==> config.mk <==
export PLATFORM = asap7
export DESIGN_NAME = byte_wb_ctrl_flat
export DESIGN_NICKNAME = d
export VERILOG_FILES = /design/src/rtl/byte_wb_ctrl_pkg.sv /design/src/rtl/byte_wb_ctrl_if.sv /design/src/rtl/byte_wb_ctrl.sv /design/src/flat_wrapper.sv
export SDC_FILE = /design/constraint.sdc
export NUM_CORES = 1
export LEC_CHECK = 0
export ABC_AREA = 0
export BUFFER_PORTS_ARGS = -buffer_cell BUFx3_ASAP7_75t_R
export CORE_MARGIN = 1.2
export CORE_UTILIZATION = 50
export CORNER = TC
export DETAILED_ROUTE_END_ITERATION = 12
export PLACE_DENSITY = 0.8
export SLEW_MARGIN = 0
export SYNTH_ARGS = -nofsm -noshare
export SYNTH_HDL_FRONTEND = slang
export SYNTH_SLANG_ARGS = --single-unit
export TNS_END_PERCENT = 30
==> constraint.sdc <==
# times in ps, capacitances in fF
create_clock -name clk -period 250 [get_ports clk]
set_input_delay 50 -clock clk [delete_from_list [all_inputs] [get_ports clk]]
set_output_delay 50 -clock clk [all_outputs]
set_load 3 [all_outputs]
==> src/rtl/byte_wb_ctrl_pkg.sv <==
//------------------------------------------------------------------------------
// byte_wb_pkg
// Shared types and constants for the byte-stream to Wishbone controller:
// Wishbone request/response structs, FSM state encoding, command byte layout
// and the default error byte returned by a timed-out read.
//------------------------------------------------------------------------------
package byte_wb_pkg;

   localparam int ADR_W = 8;
   localparam int DAT_W = 8;

   // Bus request driven by the controller.
   typedef struct packed {
      logic [ADR_W-1:0] adr;
      logic [DAT_W-1:0] dat;
      logic             we;
      logic             stb;
   } iWishbone_Ctrl;

   // Bus response returned by the addressed peripheral.
   typedef struct packed {
      logic [DAT_W-1:0] dat;
      logic             ack;
   } iWishbone_Peri;

   // Controller FSM states.
   typedef enum logic [1:0] {
      IDLE     = 2'd0,
      GET_DATA = 2'd1,
      BUS      = 2'd2,
      RESP     = 2'd3
   } state_e;

   // Command byte layout: bit7 = write enable, bits3:0 = address.
   localparam int CMD_WE_BIT  = 7;
   localparam int CMD_ADR_MSB = 3;

   // Byte returned for a read that was abandoned without ack.
   localparam logic [7:0] ERR_BYTE_DFLT = 8'hEE;

   // Extract the address field of a command byte, zero-extended to ADR_W.
   function automatic logic [ADR_W-1:0] cmd_adr(input logic [7:0] cmd);
      logic [ADR_W-1:0] adr;
      adr = {ADR_W{1'b0}};
      adr[CMD_ADR_MSB:0] = cmd[CMD_ADR_MSB:0];
      return adr;
   endfunction

endpackage

==> src/rtl/byte_wb_ctrl_if.sv <==
//------------------------------------------------------------------------------
// byte_wb_ctrl_if
// Groups the receive byte stream, transmit byte stream and Wishbone bus of the
// controller. The 'master' modport is the controller side (it masters the
// Wishbone bus); the 'slave' modport is the environment side (receiver,
// transmitter and peripherals).
//------------------------------------------------------------------------------
interface byte_wb_ctrl_if;
   import byte_wb_pkg::*;

   logic [7:0]    rx_data;
   logic          rx_valid;
   logic          rx_ready;

   logic [7:0]    tx_data;
   logic          tx_valid;
   logic          tx_ready;

   iWishbone_Ctrl wb_c;
   iWishbone_Peri wb_p;

   modport master (
      input  rx_data, rx_valid, tx_ready, wb_p,
      output rx_ready, tx_data, tx_valid, wb_c
   );

   modport slave (
      output rx_data, rx_valid, tx_ready, wb_p,
      input  rx_ready, tx_data, tx_valid, wb_c
   );

endinterface

==> src/rtl/byte_wb_ctrl.sv <==
//------------------------------------------------------------------------------
// byte_wb_ctrl
// Turns a command byte stream into single Wishbone transactions, one in
// flight at a time. A command byte carries we (bit7) and adr (bits3:0); a
// write command is followed by one data byte. Read results are returned as a
// single byte on the transmit stream.
//
// Optional feature: define BYTE_WB_CTRL_TIMEOUT_EN to abandon a bus cycle
// after TIMEOUT cycles without ack (reads then return ERR_BYTE). Without it
// the bus cycle waits for ack indefinitely.
//
// All outputs are registered; their next values are decoded from the next
// state so that stb, rx_ready and tx_valid always track the FSM exactly.
//------------------------------------------------------------------------------
module byte_wb_ctrl
   import byte_wb_pkg::*;
#(
   parameter int         TIMEOUT  = 255,
   parameter logic [7:0] ERR_BYTE = ERR_BYTE_DFLT
)(
   input  logic            clk,
   input  logic            rst_n,
   byte_wb_ctrl_if.master  bus
);

   localparam logic [1:0] ST_IDLE     = IDLE;
   localparam logic [1:0] ST_GET_DATA = GET_DATA;
   localparam logic [1:0] ST_BUS      = BUS;
   localparam logic [1:0] ST_RESP     = RESP;

   logic [1:0]       state_q,    state_d;
   logic             rx_ready_q, rx_ready_d;
   logic             tx_valid_q, tx_valid_d;
   logic [7:0]       tx_data_q,  tx_data_d;
   logic             stb_q,      stb_d;
   logic             we_q,       we_d;
   logic [ADR_W-1:0] adr_q,      adr_d;
   logic [DAT_W-1:0] dat_q,      dat_d;

   logic rx_fire_s;
   logic tx_fire_s;
   logic ack_s;
   logic tmo_s;

   assign rx_fire_s = bus.rx_valid && rx_ready_q;
   assign tx_fire_s = tx_valid_q && bus.tx_ready;
   // ack only counts while a bus cycle is actually open
   assign ack_s     = bus.wb_p.ack && (state_q == ST_BUS);

`ifdef BYTE_WB_CTRL_TIMEOUT_EN
   localparam logic [7:0] TMO_LAST = 8'(TIMEOUT - 1);

   logic [7:0] wait_q, wait_d;

   // Wait counter: zero outside BUS, counts BUS cycles that see no ack.
   always_comb begin
      wait_d = wait_q;
      if (state_q != ST_BUS) begin
         wait_d = 8'd0;
      end else if (!bus.wb_p.ack) begin
         wait_d = wait_q + 8'd1;
      end else begin
         wait_d = wait_q;
      end
   end

   // Wait counter register.
   always_ff @(posedge clk or negedge rst_n) begin
      if (!rst_n) begin
         wait_q <= 8'd0;
      end else begin
         wait_q <= wait_d;
      end
   end

   // Last permitted cycle without ack; ack in the same cycle takes priority.
   assign tmo_s = (state_q == ST_BUS) && !bus.wb_p.ack && (wait_q == TMO_LAST);
`else
   logic [39:0] cfg_unused_s;

   assign tmo_s        = 1'b0;
   assign cfg_unused_s = {32'(TIMEOUT), ERR_BYTE};
`endif

   // Next-state and datapath decode for the command FSM.
   always_comb begin
      state_d   = state_q;
      tx_data_d = tx_data_q;
      we_d      = we_q;
      adr_d     = adr_q;
      dat_d     = dat_q;
      case (state_q)
         ST_IDLE: begin
            if (rx_fire_s) begin
               we_d  = bus.rx_data[CMD_WE_BIT];
               adr_d = cmd_adr(bus.rx_data);
               if (bus.rx_data[CMD_WE_BIT]) begin
                  state_d = ST_GET_DATA;
               end else begin
                  state_d = ST_BUS;
               end
            end else begin
               state_d = ST_IDLE;
            end
         end
         ST_GET_DATA: begin
            if (rx_fire_s) begin
               dat_d   = bus.rx_data;
               state_d = ST_BUS;
            end else begin
               state_d = ST_GET_DATA;
            end
         end
         ST_BUS: begin
            if (ack_s) begin
               if (we_q) begin
                  state_d = ST_IDLE;
               end else begin
                  tx_data_d = bus.wb_p.dat;
                  state_d   = ST_RESP;
               end
            end else if (tmo_s) begin
               if (we_q) begin
                  state_d = ST_IDLE;
               end else begin
                  tx_data_d = ERR_BYTE;
                  state_d   = ST_RESP;
               end
            end else begin
               state_d = ST_BUS;
            end
         end
         ST_RESP: begin
            if (tx_fire_s) begin
               state_d = ST_IDLE;
            end else begin
               state_d = ST_RESP;
            end
         end
         default: begin
            state_d = ST_IDLE;
         end
      endcase
   end

   // Registered handshake/strobe outputs follow the state being entered.
   always_comb begin
      rx_ready_d = (state_d == ST_IDLE) || (state_d == ST_GET_DATA);
      stb_d      = (state_d == ST_BUS);
      tx_valid_d = (state_d == ST_RESP);
   end

   // State and output registers; reset applies asynchronously.
   always_ff @(posedge clk or negedge rst_n) begin
      if (!rst_n) begin
         state_q    <= ST_IDLE;
         rx_ready_q <= 1'b0;
         tx_valid_q <= 1'b0;
         tx_data_q  <= 8'h00;
         stb_q      <= 1'b0;
         we_q       <= 1'b0;
         adr_q      <= {ADR_W{1'b0}};
         dat_q      <= {DAT_W{1'b0}};
      end else begin
         state_q    <= state_d;
         rx_ready_q <= rx_ready_d;
         tx_valid_q <= tx_valid_d;
         tx_data_q  <= tx_data_d;
         stb_q      <= stb_d;
         we_q       <= we_d;
         adr_q      <= adr_d;
         dat_q      <= dat_d;
      end
   end

   assign bus.rx_ready = rx_ready_q;
   assign bus.tx_valid = tx_valid_q;
   assign bus.tx_data  = tx_data_q;
   assign bus.wb_c     = {adr_q, dat_q, we_q, stb_q};

endmodule

==> src/flat_wrapper.sv <==
// flat-port wrapper written by rule: the top's interface ports become plain ports
module byte_wb_ctrl_flat import byte_wb_pkg::*;
#(
   parameter int         TIMEOUT  = 255,
   parameter logic [7:0] ERR_BYTE = ERR_BYTE_DFLT
)
  (clk, rst_n, bus_rx_data, bus_rx_valid, bus_tx_ready, bus_wb_p, bus_rx_ready, bus_tx_data, bus_tx_valid, bus_wb_c);
  byte_wb_ctrl_if bus_i ();
  input  logic clk;
  input  logic rst_n;
  input wire logic [$bits(bus_i.rx_data)-1:0] bus_rx_data;
  input wire logic [$bits(bus_i.rx_valid)-1:0] bus_rx_valid;
  input wire logic [$bits(bus_i.tx_ready)-1:0] bus_tx_ready;
  input wire logic [$bits(bus_i.wb_p)-1:0] bus_wb_p;
  output wire logic [$bits(bus_i.rx_ready)-1:0] bus_rx_ready;
  output wire logic [$bits(bus_i.tx_data)-1:0] bus_tx_data;
  output wire logic [$bits(bus_i.tx_valid)-1:0] bus_tx_valid;
  output wire logic [$bits(bus_i.wb_c)-1:0] bus_wb_c;
  assign bus_i.rx_data = bus_rx_data;
  assign bus_i.rx_valid = bus_rx_valid;
  assign bus_i.tx_ready = bus_tx_ready;
  assign bus_i.wb_p = bus_wb_p;
  assign bus_rx_ready = bus_i.rx_ready;
  assign bus_tx_data = bus_i.tx_data;
  assign bus_tx_valid = bus_i.tx_valid;
  assign bus_wb_c = bus_i.wb_c;
  byte_wb_ctrl #(.TIMEOUT(TIMEOUT), .ERR_BYTE(ERR_BYTE)) u_core (.clk(clk), .rst_n(rst_n), .bus(bus_i));
endmodule
# [After elaboration in Yosys (flattened, before gate mapping)]
# Index checks and enable logic that the tools add are counted.
[word_totals] output_inout_bits=28 latch_bits=0 mem_bits_rw=0 regBits=26 memories=0 rom_bits=0 wordCells=33 inputBits=21
[op_classes] bitwise=1 eq_ne=6 order_cmp=0 n_shift=0 reduce_logical=9 muxes=9 multipliers=0 n_addsub=0 div=0
[ops] op="$mux 8" count=2
[ops] op="$mux 2" count=6
[ops] op="$eq 2x2->1 const B" count=4
[ops] op="$pmux 2 s4" count=1
[ops] op="$eq 2x1->1 const B" count=2
[ops] op="$logic_not 2->1" count=2
[ops] op="$reduce_and 2->1" count=2
[ops] op="$logic_and 1x1->1" count=3
[ops] op="$reduce_and 3->1" count=1
[ops] op="$logic_or 1x1->1" count=1
[ops] op="$not 1->1" count=1

# [Logic depth before layout (Yosys ltp)]
# Gate-level depths: netlist of the first run.
[logic_depth] ltp_word=6 depth_mapped=6 depth_no_buf=4

# [Worst setup path before layout of the first run]
# OpenSTA, ideal clock, no wires.
[synth_timing] path_type="flip-flop to flip-flop" startpoint="register u_core.state_q[1]" endpoint="register u_core.dat_q[5]" path_stages_with_launch=7 required_time_ps=231.2 synth_period_minus_slack_ps=222.2 t_arrival_ps=203.4 setup_time_ps=18.8 path_buffers=2 setup_slack_ps=27.8 cell_sequence="DFFASRHQNx1 INVx3 OR4x1 BUFx6f BUFx12f NAND2x1 OA21x2"
[synth_between] elab_chain_cells=2
[synth_lines] element="start: declaration" line_no="byte_wb_ctrl.sv:31" rtl="logic [1:0] state_q, state_d;"
[synth_lines] element="start signal: assignment" line_no="byte_wb_ctrl.sv:165" rtl="state_q <= state_d;"
[synth_lines] element="$eq 2x1->1" line_no="byte_wb_ctrl.sv:92" rtl="case (state_q)"
[synth_lines] element="$reduce_and 2->1 (no source line)"
[synth_lines] element="end signal: assignment" line_no="byte_wb_ctrl.sv:163" rtl="dat_q <= {DAT_W{1'b0}};"
[synth_lines] element="end signal: assignment" line_no="byte_wb_ctrl.sv:172" rtl="dat_q <= dat_d;"
[synth_lines] element="end: declaration" line_no="byte_wb_ctrl.sv:38" rtl="logic [DAT_W-1:0] dat_q, dat_d;"
# Every way passes these cells.
# A chain may end at the register's enable or synchronous reset.

# [Worst setup path after layout of the first run]
[layout_timing] startpoint="register u_core.state_q[0]" endpoint="register u_core.stb_q"
[layout_between] elab_chain_cells=5 word_cells_on_any_way=8 classes_between="eq/ne: 4; mux: 2; reduce/logical: 2"
[layout_lines] element="$eq 2x2->1" line_no="byte_wb_ctrl.sv:48, byte_wb_ctrl.sv:92"
[layout_lines] element="$logic_and 1x1->1" line_no="byte_wb_ctrl.sv:48" rtl="assign ack_s = bus.wb_p.ack && (state_q == ST_BUS);"
[layout_lines] element="$mux 2" line_no="byte_wb_ctrl.sv:115" rtl="if (ack_s) begin"
[layout_lines] element="$pmux 2 s4 *" line_no="byte_wb_ctrl.sv:92"
[layout_lines] element="$eq 2x2->1 *" line_no="byte_wb_ctrl.sv:149" rtl="stb_d = (state_d == ST_BUS);"
[layout_lines] element="net u_core.stb_d" line_no="byte_wb_ctrl.sv:35" rtl="logic stb_q, stb_d;"
[layout_lines] element="end signal: assignment" line_no="byte_wb_ctrl.sv:169" rtl="stb_q <= stb_d;"
[layout_lines] element="end: declaration" line_no="byte_wb_ctrl.sv:35"
# Mark *: on every way through the listed nets, which the timed path passes. The rest lies on a longest branch.

==> results.cfg, run 1 <==
[layout]
final_core_util_pct = 70.8
diodes = 0
layout-area-overhead-vs-synth_pct = 33.8
nNetsFinal = 214
drive_above_1_share_pct = 42.4

[routing]
firstDrtPassIters = 2
viasPerCell = 5.19
via_count = 1210
ant_nets = 0
drcViolationCount = 0
drt_iter0_markers = 12
routed_wl_um = 330
wl_per_cell_um = 1.42

[synth]
syn_avg_cell_area_um2 = 0.145
synth.most_common_cell = DFFASRHQNx1
ys.flop_type = DFFASRHQNx1
syn_inst = 121
synth_top_cell_by_area = DFFASRHQNx1
synth.distinct_cells = 22
synth_common_cells = 26 x DFFASRHQNx1, 25 x INVx1, 12 x AND2x2
ys_seq_area_share_pct = 56.3
synth_area_um2 = 17.5
synth.area.top_cells = DFFASRHQNx1 56%, OA21x2 6.4%, INVx1 6.3%, AND2x2 6.0%, AO21x1 5.5%
synth_seq_cells = 26
synth_top_area_share_pct = 56.3
ys_async_sr_fraction_pct = 100
yosys_warnings = 1

[power_and_ir_drop]
power_frac_seq_pct = 39.8
p_sw_uw = 223
switching_share_pct = 37.4
p_clk_share_pct = 7.6
pwr_density_cell_nw_per_um2 = 25400
irDropWorstVdd_mv = 14.6
power_uw = 596
p_int_uw = 373
p_comb_share_pct = 52.6
leakagePower_uw = 0.0164

[cts]
cts-root-buf = BUFx2
cts_resized = 0
clk_latency_ps = 47
clkTransAtPathRegs_ps = 40
cts_tree = done
h-tree-depth = 1
cts_max_path_buffers = 2
numCtsBuffers = 3
cts_sinks = 26

[critical_path]
cp.required_ps = 279
rrSetupSlack_ps = 21
crit_arrival_ps = 258
critPathLaunchType = flop
crit_type = flop to flop
end_kind = flop
regToRegStartpoint = u_core.state_q[0]
rr_worst_depth = 4
worstPathMaxFanout = 6
reg2reg_to = u_core.stb_q

[timing]
post-route-min-period_ps = 229
setup_tns_ps = 0
hold_ws_ps = 14.3
finalHoldViolCount = 0
maxSlewHeadroom_pct = 76.4
worst_pin_slew_ps = 75.4
max_freq_mhz = 4370
drv_slew = 0
setup_viol = 0
grt_setup_unrepaired = false
period_share_pct = 91.5
finalClockSkew_ps = 4.12

[worst_hold_path]
hold_path_class = primary input to flop
holdPathStages = 2
min_to = u_core.dat_q[5]
holdCritStartpoint = bus_rx_data[5]

[placed_design]
hpwl_um = 279
place_congestion = 0.519
io_buffers = 44

[floorplan]
fp.dieW_um = 8.32
core_um2 = 33.1
initial_core_util_pct = 52.9
die-area_um2 = 69.1
num_rows = 21
io_pins = 49
die_h_um = 8.32

[global_route]
grt_overflow_total = 0
grt_use_total_pct = 6.22
first_global_vias = 1286
grt_max_degree = 27
grt_first_pass_wirelength_um = 550

[outcome]
outcome = completed

[job]
drv_cap = 0
## layout by cell type, fill, tap and decap left out
cell,synthesis,routed
OR2x2,2,2
BUFx3,0,46
OR4x2,1,1
INVx1,25,25
TIEHIx1,1,26
AOI21x1,1,1
AND4x2,2,2
AOI211x1,1,1
AND3x1,2,2
OR3x1,3,3
OR4x1,1,1
INVx2,1,1
NAND2x1,10,10
AO21x1,11,11
OA211x2,1,1
TIELOx1,1,4
AND2x2,12,12
INVx3,1,1
OA21x2,11,11
BUFx2,6,4
DFFASRHQNx1,26,26
## critical path: stages, from the launching register on
cell	delay, ps
DFFASRHQNx1	82
INVx1	26
OR4x2	54
OA21x2	33
AOI21x1	13
## metrics by stage
step / setup WS (ps) / cell area (um2) / cells
6_report: 21.4 / 23.4 / 233
5_1_grt: 12.3 / 23.4 / 233
4_1_cts: 22.2 / 23.3 / 232
3_5_place_dp: 25.0 / 23.1 / 229
3_3_place_gp: 32.1 / 23.1 / 229
2_1_floorplan: 27.8 / 18.7 / 149
## cell families after synthesis
kind of cell,after synthesis,share of synthesized area (%)
AND/OR/NAND/NOR,33,17.1
other,2,0.500
AO/OA/AOI/OAI,25,14.3
buffers and inverters,35,11.8
flip-flops,26,56.3
## worst max path at each step
| stage | from | end | cells past startpoint | slack [ps] |
|---|---|---|---|---|
| detailed placement | u_core.state_q[0] | u_core.stb_q | 4 | 25 |
| CTS | u_core.state_q[0] | u_core.stb_q | 4 | 22 |
| finish | u_core.state_q[0] | u_core.stb_q | 4 | 21 |
| global route | u_core.state_q[0] | u_core.stb_q | 4 | 12 |
| global placement | u_core.state_q[0] | u_core.stb_q | 4 | 32 |
| floorplan | u_core.state_q[1] | u_core.dat_q[5] | 6 | 28 |
## metal layers
| layer | track usage (%) | routed length (um) | vias to the layer above |
|---|---|---|---|
| M7 | 0 | 0 | - |
| M6 | 0 | 0 | 0 |
| M5 | 3.51 | 33 | 0 |
| M4 | 2.30 | 28 | 33 |
| M3 | 12.7 | 155 | 82 |
| M2 | 12.1 | 112 | 619 |
| M1 | - | - | 476 |
## area by class of cell
cell class                      count  area [um2]
Sequential cell                    26        9.86
Fill cell                         203        9.65
Multi-Input combinational cell     58        5.48
Timing Repair Buffer               47        4.10
Tie cell                           30        1.31
Inverter                           27        1.22
Tap cell                           42        1.22
Clock buffer                        3       0.219
## flip-flops by register name (all words and copies together), names as in the netlist
signal / cells
u_core.stb_q: 1
u_core.bus.rx_ready: 1
u_core.we_q: 1
u_core.adr_q: 4
u_core.dat_q: 8
u_core.state_q: 2
u_core.bus.tx_valid: 1
u_core.bus.tx_data: 8
## repair_timing
| action | 4_1_cts | 5_1_grt |
|---|---|---|
| endpoints found under the hold margin | 0 | 6 |
| hold buffers | 0 | 1 |
| setup buffers | 0 | 0 |
## power by group through the flow
stage / registers [uW] / clock network [uW] / logic (uW)
finish: 237 / 45.4 / 313
global route: 241 / 49.4 / 330
CTS: 238 / 46.8 / 316
detailed placement: 243 / 0 / 315
global placement: 241 / 0 / 311
floorplan: 240 / 0 / 216
Note: power is estimated with default switching activity, not from simulation.
==> inputs of run 2 (changes only) <==
- ABC_AREA: 0 -> 1
- CORE_UTILIZATION: 50 -> 51
- PLACE_DENSITY: 0.8 -> 0.81
==> run 2 against run 1 <==
Non-clock buffer count decreased by 1; die area increased by 2.2%; combinational power increased by 14%; fmax decreased by 2.1%; worst setup slack got worse by 4.9 ps; synthesized cell count increased by 5.0%; worst hold slack got worse by 5.2 ps; clock power increased by 14%; wire length increased by 0.91%; final area increased by 4.5%.
==> results.cfg, run 2 <==
[outcome]
outcome = completed

[synth]
synth.distinct_cells = 20
synth_top_area_share_pct = 53.5
synth_area_um2 = 18.4
yosys_warnings = 1
synth_seq_cells = 26
syn_avg_cell_area_um2 = 0.145
synth.area.top_cells = DFFASRHQNx1 54%, AO21x1 8.6%, NOR2x1 7.1%, INVx1 6.2%, AND3x1 3.8%
synth_common_cells = 26 x DFFASRHQNx1, 26 x INVx1, 18 x AO21x1
ys.flop_type = DFFASRHQNx1
syn_inst = 127
ys_async_sr_fraction_pct = 100
ys_seq_area_share_pct = 53.5
synth_top_cell_by_area = DFFASRHQNx1

[floorplan]
initial_core_util_pct = 54.7
core_um2 = 33.7
num_rows = 21
die_h_um = 8.41
die-area_um2 = 70.7
io_pins = 49
fp.dieW_um = 8.41

[cts]
post-cts-setup-buffers = 0
h-tree-depth = 1
numCtsBuffers = 3
clk_latency_ps = 51
cts-root-buf = BUFx2
clkTransAtPathRegs_ps = 45
cts_resized = 0
cts_max_path_buffers = 2
cts_tree = done
cts_sinks = 26

[power_and_ir_drop]
irDropWorstVdd_mv = 7.35
p_sw_uw = 273
pwr_density_cell_nw_per_um2 = 26800
p_int_uw = 383
p_comb_share_pct = 54.2
power_frac_seq_pct = 37.9
p_clk_share_pct = 7.9
switching_share_pct = 41.6
leakagePower_uw = 0.0158

[worst_hold_path]
holdCritStartpoint = bus_rx_data[4]
hold_path_class = primary input to flop

[timing]
finalClockSkew_ps = 4.83
max_freq_mhz = 4280
setup_viol = 0
period_share_pct = 93.4
finalHoldViolCount = 0
worst_pin_slew_ps = 84.1
setup_ws_ps = 16.5
grt_setup_unrepaired = false
drv_slew = 0
maxSlewHeadroom_pct = 73.7
post-route-min-period_ps = 234
setup_tns_ps = 0

[placed_design]
place_worst_setup_slack_ps = 21.2
place_congestion = 0.497
hpwl_um = 279
placed_cell_area_um2 = 24.1
io_buffers = 44

[critical_path]
reg2reg_to = u_core.state_q[1]
worstPathMaxFanout = 17
crit_family = simple AND/OR/NAND/NOR gates
regToRegStartpoint = u_core.state_q[0]
cp-endpoint = u_core.state_q[1]
rr_worst_depth = 5
critPathLaunchType = flop
crit_type = flop to flop
path_cells = INVx4 -> NAND2x2 -> NOR2x2 -> NOR3x2 -> INVx2
cp_slowest_stage_delay_ps = 87
crit_arrival_ps = 270
critPathLaunch = u_core.state_q[0]
crit_cells = 5
cp.required_ps = 286
cp.buffers_inverters = 2
end_kind = flop
rrSetupSlack_ps = 16
cp_slowest_cell = DFFASRHQNx1

[routing]
drt_iter0_markers = 21
viasPerCell = 5.21
firstDrtPassIters = 2
via_count = 1251
drcViolationCount = 0
routed_wl_um = 333
wl_per_cell_um = 1.39
ant_nets = 0

[global_route]
grt_overflow_total = 0
first_global_vias = 1299
grt_max_degree = 27
grt_first_pass_wirelength_um = 544
grt_use_total_pct = 6.19

[layout]
most-common-layout-cells = 45 x BUFx3, 26 x INVx1, 26 x DFFASRHQNx1, 26 x TIEHIx1, 18 x AO21x1
layout-area-overhead-vs-synth_pct = 32.9
postLayoutCellArea_um2 = 24.5
diodes = 0
nNetsFinal = 220
drive_above_1_share_pct = 33.3
layout_commonest_cell = BUFx3

[job]
drv_cap = 0
-- run 2: changes by cell type after synthesis, sizes merged, moves of 3 or more --
| cell | previous run | this run |
|---|---|---|
| OA21 | 11 | 0 |
| AO21 | 11 | 20 |
| AND3 | 2 | 8 |
| NOR2 | 0 | 19 |
| AND2 | 12 | 2 |
| OR3 | 3 | 0 |
-- run 2: kinds of logic (layout without fill, tap and decap cells) --
logic type,Yosys count,count (layout),synth area share (%)
flip-flops,26,26,53.5
other,2,30,0.475
AND/OR/NAND/NOR,41,41,23.8
AO/OA/AOI/OAI,22,22,10.9
buffers and inverters,36,79,11.2
-- run 2: cell type report --
class                   instances  area, um2
repair buffers                 46       4.01
flip-flops and latches         26       9.86
multi-input cells              63       6.40
inverters                      29       1.37
tie cells                      30       1.31
fillers                       194       9.21
clock inverters                 1     0.0729
clock buffers                   3      0.219
well taps                      42       1.22
-- run 2: layer usage --
layer	global-route usage [%]	wire, um	vias up
M2	11.6	102	636
M3	12.4	153	95
M1	-	-	485
M5	4.36	36	0
M6	0	0	0
M4	2.27	41	35
M7	0	0	-
-- run 2: through the flow --
step	util, %	hold WS (ps)	instances	power, uW
2_1_floorplan	-	28.8	155	502
3_3_place_gp	71.6	60.6	235	607
3_5_place_dp	71.6	61.1	235	613
4_1_cts	72.6	9.02	240	662
5_1_grt	72.6	6.25	240	684
6_report	72.6	9.15	240	657
-- run 2: power groups by stage --
stage	clock network [uW]	registers (uW)	logic [uW]
after global routing	55.4	254	375
after global placement	0	253	354
after CTS	51.9	250	360
after detailed placement	0	255	359
after floorplan	0	249	253
final	51.8	249	356
-- run 2: how the worst min path moves through the flow --
stage                                  to  slack [ps]  cells after the start
final                     u_core.dat_q[4]           9                      2
after global routing      u_core.dat_q[4]           6                      2
after CTS                 u_core.dat_q[4]           9                      2
after detailed placement  u_core.dat_q[2]          61                      1
after global placement    u_core.dat_q[2]          61                      1
after floorplan           u_core.adr_q[0]          29                      0
-- run 2: timing repair --
action	in CTS	in global routing
endpoints found under the hold margin	26	0
endpoints found under the setup margin	0	0
hold buffers	1	0
-- run 2: worst reg2reg max path, delay by kind of cell, from the launching register on --
| family | cells | stage delay [ps] |
|---|---|---|
| simple gates | 3 | 100 |
| flops | 1 | 87 |
| buf+inv | 2 | 32 |
==> inputs of run 3 (changes only) <==
- BUFFER_PORTS_ARGS: -buffer_cell BUFx3_ASAP7_75t_R -> not set
- CORE_UTILIZATION: 51 -> 60
- DONT_BUFFER_PORTS: not set -> 1
- PLACE_DENSITY: 0.81 -> 0.78
==> run 3 against run 2 <==
Combinational power fell by 25%; sequential power barely moved; worst setup slack got worse by 4.7 ps; worst hold slack got worse by 0.72 ps; final cell count fell by 17%; global-route usage rose by 0.36 points; non-clock buffer count fell by 36; clock skew fell by 0.31 ps; register-to-register slack got worse by 5 ps; utilization rose by 3.0 points; clock power rose by 17%; critical endpoint is now u_core.stb_q; largest power group unchanged; highest routed layer unchanged.
==> results.cfg, run 3 (synthesis gave the netlist of run 2 again) <==
[critical_path]
critPathLaunchType = flop
end_kind = flop
cp.required_ps = 283
crit_arrival_ps = 271
rr_worst_depth = 5
crit_type = flop to flop
worstPathMaxFanout = 17

[routing]
drcViolationCount = 0
via_count = 1082
routed_wl_um = 320
route.m3.wl_um = 154
dr_wl_m4_um = 38
firstDrtPassIters = 2
ant_nets = 0
wl_per_cell_um = 1.60
viasPerCell = 5.41
drt_iter0_markers = 52
m2_length_um = 101

[layout]
most-common-layout-cells = 26 x INVx1, 26 x DFFASRHQNx1, 26 x TIEHIx1, 18 x AO21x1, 15 x NOR2x1
final_core_util_pct = 75.7
nNetsFinal = 184
diodes = 0
drive_above_1_share_pct = 18.5
layout-area-overhead-vs-synth_pct = 15.0

[timing]
maxSlewHeadroom_pct = 66.5
setup_viol = 0
setup_ws_ps = 11.8
finalClockSkew_ps = 4.52
grt_setup_unrepaired = false
finalHoldViolCount = 0
worst_pin_slew_ps = 107
max_freq_mhz = 4200
period_share_pct = 95.3
setup_tns_ps = 0
drv_slew = 0
post-route-min-period_ps = 238

[global_route]
busiest_layer = M2
m3_usage_pct = 12.9
grt_overflow_total = 0
first_global_vias = 1097
grt_max_degree = 27
grt_first_pass_wirelength_um = 500
grt_use_total_pct = 6.56
grt_use_m2_pct = 13.2
m4_usage_pct = 2.46

[placed_design]
place_congestion = 0.495
hpwl_um = 258
io_buffers = 0
place_worst_setup_slack_ps = 17.0

[cts]
h-tree-depth = 1
clkTransAtPathRegs_ps = 41
cts_resized = 0
numCtsBuffers = 3
cts_max_path_buffers = 2
cts_sinks = 26
cts_tree = done
clk_latency_ps = 49
cts-root-buf = BUFx2

[power_and_ir_drop]
p_clk_share_pct = 10.5
p_sw_uw = 254
pwr_density_cell_nw_per_um2 = 27200
switching_share_pct = 44.0
power_frac_seq_pct = 43.2
p_comb_share_pct = 46.3
irDropWorstVdd_mv = 13.9
p_int_uw = 322
leakagePower_uw = 0.0117

[floorplan]
die_h_um = 7.94
num_rows = 19
core_um2 = 28.0
io_pins = 49
die-area_um2 = 63.0
initial_core_util_pct = 65.8
fp.dieW_um = 7.94

[worst_hold_path]
hold_path_class = primary input to flop
holdPathStages = 2

[job]
drv_cap = 0

[outcome]
outcome = completed
## run 3: cell types whose count changed in the layout (fill, tap and decap cells not counted), sizes merged
cell / delta
INV: -1
BUF: -35
## run 3: cell type report
class,count,area (um2)
Clock buffer,4,0.394
Fill cell,159,6.81
Inverter,29,1.37
Multi-Input combinational cell,63,6.40
Sequential cell,26,9.86
Tap cell,38,1.11
Tie cell,30,1.31
Timing Repair Buffer,10,0.729
## run 3: what timing repair did
action | in CTS | in global routing
endpoints found under the hold margin | 38 | 1
setup buffers | 0 | 0
hold buffers | 9 | 1
## run 3: power by group through the flow
stage	Sequential, uW	Clock [uW]	Combinational [uW]
final	249	60.7	267
after global routing	253	66.3	283
after CTS	249	61.7	269
after detailed placement	254	0	264
after global placement	253	0	259
after floorplan	249	0	253
## run 3: worst max-delay path, cell delays in order (launching register included)
cell and delay, ps:
DFFASRHQNx1 82, INVx4 20, NAND2x2 19, NOR2x2 45, NOR3x2 40, NOR2x2 14
## run 3: worst paths after layout
kind | start | endpoint | slack, ps
setup reg to reg | u_core.bus.rx_ready | u_core.stb_q | 12
max in group asynchronous | rst_n | u_core.dat_q[2] | 214
hold / removal | bus_wb_p[7] | u_core.bus.tx_data[6] | 8
min in group asynchronous | rst_n | u_core.bus.tx_data[4] | 9
hold reg to reg | u_core.we_q | u_core.we_q | 62
setup / recovery | u_core.bus.rx_ready | u_core.stb_q | 12
## run 3: metal layers
layer,vias to the layer above,share of wire [%]
M6,0,0
M7,-,0
M2,561,32
M3,76,48
M5,0,8.4
M1,413,-
M4,32,12
## run 3: per-stage QoR
| stage | instance area (um2) | hold slack [ps] | instances | power (uW) |
|---|---|---|---|---|
| final | 21.2 | 8.43 | 200 | 576 |
| after global routing | 21.2 | 4.66 | 200 | 602 |
| after CTS | 21.1 | 0.142 | 199 | 580 |
| after detailed placement | 20.0 | 29.3 | 186 | 518 |
| after global placement | 20.0 | 29.3 | 186 | 512 |
| after floorplan | 19.6 | 28.8 | 155 | 502 |
